**config.mk**
```make
export PLATFORM = asap7
export DESIGN_NAME = enc_dec_scheduler
export DESIGN_NICKNAME = d
export VERILOG_FILES = /design/src/rtl/enc_dec_scheduler.sv
export SDC_FILE = /design/constraint.sdc
export NUM_CORES = 1
export LEC_CHECK = 0
export BUFFER_PORTS_ARGS = -buffer_cell BUFx2_ASAP7_75t_R
export CAP_MARGIN = 10
export CELL_PAD_IN_SITES_DETAIL_PLACEMENT = 0
export CELL_PAD_IN_SITES_GLOBAL_PLACEMENT = 1
export CORE_UTILIZATION = 41
export CORNER = TC
export CTS_BUF_LIST = BUFx16f_ASAP7_75t_R
export DETAILED_ROUTE_END_ITERATION = 16
export PLACE_DENSITY = 0.92
export SETUP_SLACK_MARGIN = 15.0
export SLEW_MARGIN = 20
export SYNTH_ARGS = -nofsm -noshare
export SYNTH_HDL_FRONTEND = slang
export SYNTH_SLANG_ARGS = --single-unit
```
**constraint.sdc**
```tcl
# times in ps, capacitances in fF
create_clock -name clk -period 805 [get_ports clk]
set_clock_uncertainty 10 [all_clocks]
set_input_delay 80.5 -clock clk [delete_from_list [all_inputs] [get_ports clk]]
set_output_delay 80.5 -clock clk [all_outputs]
set_load 5 [all_outputs]
```
**src/rtl/enc_dec_scheduler.sv**
```systemverilog
// Round-robin sequencer sharing one 8->3->8 encoder/decoder datapath among NREQ requesters.
// Optional mismatch counter built only when ENCDEC_ERRCNT_EN is defined.
module enc_dec_scheduler #(
    parameter int unsigned NREQ = 4,
    parameter int unsigned DW   = 8,
    localparam int unsigned IW  = $clog2(NREQ)
) (
    input  logic               clk,
    input  logic               rst_n,
    input  logic [NREQ-1:0]    req,
    input  logic [NREQ*DW-1:0] data,
    output logic [NREQ-1:0]    ack,
    output logic [DW-1:0]      dp_in,
    input  logic [DW-1:0]      dp_out,
    output logic               resp_valid,
    input  logic               resp_ready,
    output logic [IW-1:0]      resp_id,
    output logic [DW-1:0]      resp_data,
    output logic               resp_match,
    output logic               busy,
    output logic [7:0]         err_cnt
);

    localparam logic [1:0] IDLE  = 2'd0;
    localparam logic [1:0] DRIVE = 2'd1;
    localparam logic [1:0] RESP  = 2'd2;

    logic [1:0]      state_q, state_d;
    logic [IW-1:0]   ptr_q, ptr_d;
    logic [NREQ-1:0] ack_q, ack_d;
    logic [DW-1:0]   dp_in_q, dp_in_d;
    logic            resp_valid_q, resp_valid_d;
    logic [IW-1:0]   resp_id_q, resp_id_d;
    logic [DW-1:0]   resp_data_q, resp_data_d;
    logic            resp_match_q, resp_match_d;
    logic            busy_q, busy_d;

    logic            grant_vld;
    logic [IW-1:0]   grant_idx;
    logic [DW-1:0]   grant_data;
    logic [DW-1:0]   exp_val;
    logic            mismatch;

    // Search upward from ptr+1, wrapping modulo NREQ (NREQ need not be a power of two).
    always_comb begin
        int sum;
        logic [IW-1:0] cand;
        grant_vld = 1'b0;
        grant_idx = '0;
        for (int i = 1; i <= int'(NREQ); i++) begin
            sum = int'(ptr_q) + i;
            if (sum >= int'(NREQ)) begin
                sum = sum - int'(NREQ);
            end
            cand = IW'(sum);
            if (!grant_vld && req[cand]) begin
                grant_vld = 1'b1;
                grant_idx = cand;
            end
        end
    end

    always_comb begin
        grant_data = '0;
        for (int k = 0; k < int'(NREQ); k++) begin
            if (grant_idx == IW'(k)) begin
                grant_data = data[k*DW +: DW];
            end
        end
    end

    // Expected round trip keeps only the highest set bit; zero input decodes to zero.
    always_comb begin
        exp_val = '0;
        for (int i = 0; i < int'(DW); i++) begin
            if (dp_in_q[i]) begin
                exp_val    = '0;
                exp_val[i] = 1'b1;
            end
        end
    end

    assign mismatch = (dp_out != exp_val);

    always_comb begin
        state_d      = state_q;
        ptr_d        = ptr_q;
        ack_d        = '0;
        dp_in_d      = dp_in_q;
        resp_valid_d = resp_valid_q;
        resp_id_d    = resp_id_q;
        resp_data_d  = resp_data_q;
        resp_match_d = resp_match_q;
        case (state_q)
            IDLE: begin
                if (grant_vld) begin
                    state_d          = DRIVE;
                    ptr_d            = grant_idx;
                    ack_d[grant_idx] = 1'b1;
                    dp_in_d          = grant_data;
                    resp_id_d        = grant_idx;
                end
            end
            DRIVE: begin
                state_d      = RESP;
                resp_data_d  = dp_out;
                resp_match_d = !mismatch;
                resp_valid_d = 1'b1;
            end
            RESP: begin
                if (resp_ready) begin
                    state_d      = IDLE;
                    resp_valid_d = 1'b0;
                end
            end
            default: begin
                state_d = IDLE;
            end
        endcase
        busy_d = (state_d != IDLE);
    end

    always_ff @(posedge clk or negedge rst_n) begin
        if (!rst_n) begin
            state_q      <= IDLE;
            ptr_q        <= IW'(NREQ - 1);
            ack_q        <= '0;
            dp_in_q      <= '0;
            resp_valid_q <= 1'b0;
            resp_id_q    <= '0;
            resp_data_q  <= '0;
            resp_match_q <= 1'b0;
            busy_q       <= 1'b0;
        end else begin
            state_q      <= state_d;
            ptr_q        <= ptr_d;
            ack_q        <= ack_d;
            dp_in_q      <= dp_in_d;
            resp_valid_q <= resp_valid_d;
            resp_id_q    <= resp_id_d;
            resp_data_q  <= resp_data_d;
            resp_match_q <= resp_match_d;
            busy_q       <= busy_d;
        end
    end

`ifdef ENCDEC_ERRCNT_EN
    logic [7:0] err_cnt_q;

    always_ff @(posedge clk or negedge rst_n) begin
        if (!rst_n) begin
            err_cnt_q <= 8'h00;
        end else if (state_q == DRIVE && mismatch && err_cnt_q != 8'hFF) begin
            err_cnt_q <= err_cnt_q + 8'd1;
        end
    end

    assign err_cnt = err_cnt_q;
`else
    assign err_cnt = 8'h00;
`endif

    assign ack        = ack_q;
    assign dp_in      = dp_in_q;
    assign resp_valid = resp_valid_q;
    assign resp_id    = resp_id_q;
    assign resp_data  = resp_data_q;
    assign resp_match = resp_match_q;
    assign busy       = busy_q;

endmodule

```
==> out/metrics.csv, run 1 <==
stage;metric;value;unit
run_status;outcome;finished clean;
clock_tree;Setup Fix Bufs, Post-CTS;0;
global_route;vias in the first global route;1954;
floorplan;Die X;9.94;microns
place;Detailed Place HPWL;425;microns
detailed_routing;Routed wire per std cell;1.46;microns
place;post-place instance area;32.7;sq um
clock_tree;Clock transition at path regs;9;ps
clock_tree;Hold Buf Count CTS;0;
critical_path;CP Capture Type;flop;
clock_tree;Clk Latency, worst-skew pair;39;ps
final_layout;Multi-input gate area;11.8;sq um
final_layout;fillers;358;
critical_path;crit path DAT;380;ps
job;Max Cap Viol;0;
detailed_routing;Routed Antenna Nets;0;
timing;RSZ-0062 raised after global routing;false;
clock_tree;post-CTS sizing;0;
final_layout;ANT cells;0;
final_layout;proportion of layout cells with a drive suffix above 1;40.3;%
timing;final hold vios;0;
timing;Max-slew headroom;61.2;%
critical_path;Crit. Startpoint;state_q[1]$_DFF_PN0_;
timing;Fmax achieved;2800;MHz
detailed_routing;Residual DRC;0;
final_layout;Storage cell area;11.0;sq um
hold_path;Hold Crit Class;flop to flop;
final_layout;cell area after layout;34.5;sq um
yosys;top-area cell type share of the netlist area;42.5;%
critical_path;startpoint types;flop;
floorplan;io pins;80;
clock_tree;Root Driver;BUFx16f;
global_route;first-pass GRT wire length;845;microns
yosys;top cells by area, synth;DFFASRHQNx1 (43%), AO221x1 (9.0%), AND2x2 (6.4%);
global_route;remaining global-route overflow;0;
place;pre-CTS WS;444;ps
detailed_routing;WL final;505;microns
yosys;syn avg cell area;0.134;sq um
floorplan;die area;98.8;sq um
critical_path;CP max FO;13;
final_layout;synth-to-layout area growth;33.2;%
critical_path;RR Startpoint;state_q[1]$_DFF_PN0_;
place;port bufs;71;
hold_path;hold_sp;resp_id[0]$_DFFE_PN0P_;
floorplan;standard-cell rows;29;
detailed_routing;Vias per Instance;5.66;
pwr;leakage;22.4;nW
yosys;number of synthesized register bits;29;
timing;post-route setup TNS;0;ps
timing;Final Worst Setup Slack;447;ps
timing;Final Slew Violations;0;
clock_tree;CTS buffer count;5;
critical_path;Worst EP required;827;ps
clock_tree;H-tree levels;2;
clock_tree;clk sinks;29;
floorplan;Die H;9.94;microns
pwr;peak supply drop;1.80;mV
place;GP Congestion;0.526;
clock_tree;Max Root-Sink Buffers;2;
yosys;Post-Synthesis Cells;193;
clock_tree;TritonCTS clock tree;built;
final_layout;Nets;334;
yosys;post-synth top area cell;DFFASRHQNx1;
timing;Slew @ Worst Pin;124;ps
floorplan;Core Area;61.7;sq um
detailed_routing;Starting DRT DRC Count;44;
floorplan;Starting Density;41.9;%
timing;minimum clock period after layout;358;ps
detailed_routing;drt pass-1 iters;4;
critical_path;CP Class;flop to flop;
timing;Final Setup Violations;0;
yosys;synth unique cells;29;
timing;crit share post-route;44.4;%
yosys;yosys warns;1;
pwr;Power Density;8570;nW/um^2
yosys;sequential-to-total area share from yosys stat;42.5;%
global_route;Total GRT Usage;6.56;%
yosys;synthesized area;25.9;sq um
detailed_routing;DR vias;1958;
global_route;largest net degree at the start of global routing;30;
==> through the flow <==
| stage | util, % | hold slack, ps | power, W | instances |
|---|---|---|---|---|
| after floorplan | - | 43.8 | 0.000210 | 228 |
| after global placement | 52.9 | 48.0 | 0.000234 | 338 |
| after detailed placement | 52.9 | 48.6 | 0.000234 | 338 |
| after CTS | 55.8 | 48.5 | 0.000297 | 346 |
| after global routing | 55.8 | 50.7 | 0.000306 | 346 |
| final | 55.8 | 48.4 | 0.000295 | 346 |
==> layer usage <==
metal	global-route usage [%]	vias up	wire length [microns]
M7	0	-	0
M6	0	0	0
M5	2.50	0	27
M4	4.67	42	78
M3	11.8	128	215
M2	13.5	985	184
M1	-	803	-
==> worst paths after layout <==
kind / to / slack, ps / cells after the start
worst max-delay path: dp_in[7]$_DFFE_PN0P_ / 447 / 6
worst min-delay path: resp_id[0]$_DFFE_PN0P_ / 48 / 1
worst max register to register: dp_in[7]$_DFFE_PN0P_ / 447 / 6
worst min register to register: resp_id[0]$_DFFE_PN0P_ / 48 / 1
max in group asynchronous: ptr_q[0]$_DFFE_PN1P_ / 673 / 1
min in group asynchronous: resp_data[7]$_DFFE_PN0P_ / 52 / 1
==> synthesized netlist by cell type (all sizes together) <==
master and count:
OR2 3, AO221 16, INV 32, XNOR2 2
DFFASRHQN 29, NOR2 6, AND3 10, BUF 19
AND4 1, OA22 1, OA21 4, AND2 19
NAND2 7, TIELO 1, OAI21 3, AOI211 2
AOI22 1, AO21 14, AOI21 4, OR4 2
AO32 1, TIEHI 1, AOI221 1, OA211 8
AND5 1, OR3 5
==> power by group <==
part	switching, W	internal (W)
Combinational	0.0000854	0.0000608
Clock	0.0000190	0.0000436
Sequential	0.0000147	0.0000716
==> sequential cells by signal, indices dropped and copies added, names as in the netlist <==
| name | count |
|---|---|
| ack | 4 |
| dp_in | 8 |
| resp_match | 1 |
| state_q | 2 |
| busy | 1 |
| ptr_q | 2 |
| resp_valid | 1 |
| resp_id | 2 |
| resp_data | 8 |
==> cells in the final DEF (no fill, tap or decap) <==
cell and n:
OR3x1 5, OAI21x1 3, OA21x2 4, TIEHIx1 29
BUFx16f 5, AND5x1 1, TIELOx1 8, AOI221x1 1
AO32x1 1, AOI22x1 1, OR2x2 3, NAND2x1 7
NOR2x1 6, AO21x1 14, AOI211x1 2, DFFASRHQNx1 29
BUFx2 71, XNOR2x2 2, OA211x2 8, AOI21x1 4
INVx1 32, AND2x2 19, OA22x2 1, AO221x1 16
OR4x1 2, INVx2 3, AND3x1 10, AND4x1 1
==> worst max-delay path, stage by stage, from the launching register on <==
cell and delay, ps:
DFFASRHQNx1 96, NAND2x1 21, AO21x1 43, INVx1 50, OAI21x1 50, AO221x1 41
OA211x2 37
==> final cells by class <==
| class | instances | area share, % |
|---|---|---|
| multi-input combinational | 111 | 34.2 |
| timing repair buffer | 71 | 15.0 |
| sequential | 29 | 31.9 |
| clock inverter | 3 | 0.508 |
| tap | 58 | 4.91 |
| tie | 37 | 4.70 |
| clock buffer | 5 | 4.66 |
| inverter | 32 | 4.06 |
==> logic make-up (layout without fill, tap and decap cells) <==
family | count (synthesis) | after routing | synth area share, %
compound gates | 55 | 55 | 25.8
xor+xnor | 2 | 2 | 1.24
buf+inv | 51 | 111 | 11.6
flops | 29 | 29 | 42.5
other cells | 2 | 37 | 0.338
simple gates | 54 | 54 | 18.5
Power figures use the tool's default switching activity.
==> inputs of run 2 (changes only) <==
CORE_UTILIZATION = 34   (was 41)
PLACE_DENSITY = 0.82   (was 0.92)
clock period = 310 ps   (was 805 ps; I/O delays follow)
==> out/metrics.csv, run 2 (synthesized netlist as in run 1, its figures left out) <==
stage;metric;value;unit;change
clock_tree;TritonCTS clock tree;built;;
timing;Final Slew Violations;0;;unchanged
pwr;Power Density;22200;nW/um^2;+160%
detailed_routing;DR vias;2039;;+4.1%
detailed_routing;Starting DRT DRC Count;67;;+52%
place;port bufs;71;;unchanged
final_layout;Core Util, Final;46.7;%;-9.1 points
timing;crit share post-route;89.6;%;+45 points
critical_path;Crit. Startpoint;ptr_q[0]$_DFFE_PN1P_;;
critical_path;CP Capture Type;flop;;
floorplan;die area;115;sq um;+16%
run_status;outcome;finished clean;;
floorplan;Die X;10.7;microns;+7.8%
place;pre-CTS WS;34.2;ps;-410 ps
timing;RSZ-0062 raised after global routing;false;;
clock_tree;Setup Fix Bufs, Post-CTS;0;;unchanged
timing;post-route setup TNS;0;ps;unchanged
floorplan;io pins;80;;unchanged
job;Max Cap Viol;0;;unchanged
place;GP Congestion;0.543;;+3.2%
timing;Final Setup Violations;0;;unchanged
critical_path;RR Startpoint;ptr_q[0]$_DFFE_PN1P_;;
clock_tree;Root Driver;BUFx16f;;
floorplan;Core Area;75.1;sq um;+22%
global_route;Total GRT Usage;6.06;%;-0.50 points
critical_path;crit path DAT;299;ps;-81 ps
place;Detailed Place HPWL;462;microns;+8.6%
critical_path;startpoint types;flop;;
clock_tree;Clock transition at path regs;9;ps;about the same
detailed_routing;drt pass-1 iters;3;;-1
final_layout;Nets;340;;+1.8%
final_layout;commonest non-fill, non-tap cell in the layout;BUFx2;;
critical_path;CP max FO;10;;-3
global_route;largest net degree at the start of global routing;30;;unchanged
clock_tree;CTS buffer count;5;;unchanged
global_route;remaining global-route overflow;0;;unchanged
timing;final hold vios;0;;unchanged
detailed_routing;Vias per Instance;5.71;;+0.93%
timing;minimum clock period after layout;278;ps;-80.2 ps
clock_tree;Clk Latency, worst-skew pair;39;ps;about the same
timing;Slew @ Worst Pin;125;ps;+0.897 ps
clock_tree;Hold Buf Count CTS;0;;unchanged
clock_tree;clk sinks;29;;unchanged
timing;Max-slew headroom;60.9;%;-0.28 points
final_layout;synth-to-layout area growth;35.6;%;
floorplan;Starting Density;34.4;%;-7.5 points
detailed_routing;Routed Antenna Nets;0;;unchanged
detailed_routing;WL final;544;microns;+7.7%
floorplan;standard-cell rows;32;;+10%
pwr;peak supply drop;5.71;mV;+220%
floorplan;Die H;10.7;microns;+7.8%
clock_tree;Max Root-Sink Buffers;2;;unchanged
global_route;first-pass GRT wire length;875;microns;+3.6%
final_layout;most frequent cells in the layout;BUFx2 (71), INVx1 (33), DFFASRHQNx1 (29), TIEHIx1 (29), AND2x2 (19);;
global_route;vias in the first global route;1964;;+0.51%
detailed_routing;Residual DRC;0;;unchanged
critical_path;CP Class;flop to flop;;
detailed_routing;Routed wire per std cell;1.52;microns;+4.4%
clock_tree;post-CTS sizing;0;;unchanged
critical_path;Worst EP required;332;ps;-496 ps
pwr;leakage;23.1;nW;+2.7%
timing;Final Worst Setup Slack;32.4;ps;-415 ps
hold_path;Hold Crit Class;input port to async pin;;
clock_tree;H-tree levels;2;;unchanged
final_layout;ANT cells;0;;unchanged
timing;Fmax achieved;3600;MHz;+29%
final_layout;proportion of layout cells with a drive suffix above 1;41.0;%;+0.68 points
run 2: cell types whose count changed in the layout (fill, tap and decap cells not counted):
cell,delta
BUFx3,+6
INVx1,+1
INVx2,-2
run 2: area by class of cell:
cell class                      instances  area [sq um]
Fill cell                             409          40.0
Multi-Input combinational cell        111          11.8
Sequential cell                        29          11.0
Timing Repair Buffer                   77          5.70
Tap cell                               64          1.87
Tie cell                               37          1.62
Clock buffer                            5          1.60
Inverter                               32          1.40
Clock inverter                          2         0.102
run 2: through the flow:
step / hold WS (ps) / instances / power, W / area, sq um
floorplan: -5.67 / 228 / 0.000545 / 27.4
global placement: 46.4 / 350 / 0.000623 / 33.4
detailed placement: 47.2 / 350 / 0.000626 / 33.4
CTS: 5.12 / 357 / 0.000786 / 35.1
global route: 6.77 / 357 / 0.000810 / 35.1
finish: 3.62 / 357 / 0.000778 / 35.1
run 2: metal layers:
metal / part of all wire (%) / vias up / GRT usage (%) / wire, microns
M6: 0 / 0 / 0 / 0
M2: 38 / 1048 / 12.5 / 204
M3: 42 / 135 / 11.2 / 230
M5: 6.4 / 0 / 2.33 / 35
M7: 0 / - / 0 / 0
M4: 14 / 42 / 3.93 / 74
M1: - / 814 / - / -
run 2: final timing paths:
path	end	slack, ps	depth (start not counted)
min in group clk	resp_data[5]$_DFFE_PN0P_	10	2
max in group asynchronous	ptr_q[1]$_DFFE_PN1P_	227	1
worst min-delay path	resp_data[7]$_DFFE_PN0P_	4	1
worst max register to register	dp_in[4]$_DFFE_PN0P_	32	5
worst max-delay path	dp_in[4]$_DFFE_PN0P_	32	5
worst min register to register	resp_id[0]$_DFFE_PN0P_	50	1
run 2: worst max-delay path, stage by stage, from the launching register on:
cell	delay, ps
DFFASRHQNx1	72
AND2x2	33
AO21x1	25
OR3x1	53
AO221x1	39
OA211x2	37
run 2: where the power goes:
part           switching, W  internal (W)  leakage (nW)  total [W]
Sequential        0.0000320      0.000186          5.05   0.000218
Clock             0.0000467      0.000112          2.63   0.000159
Combinational      0.000232      0.000170          15.4   0.000402
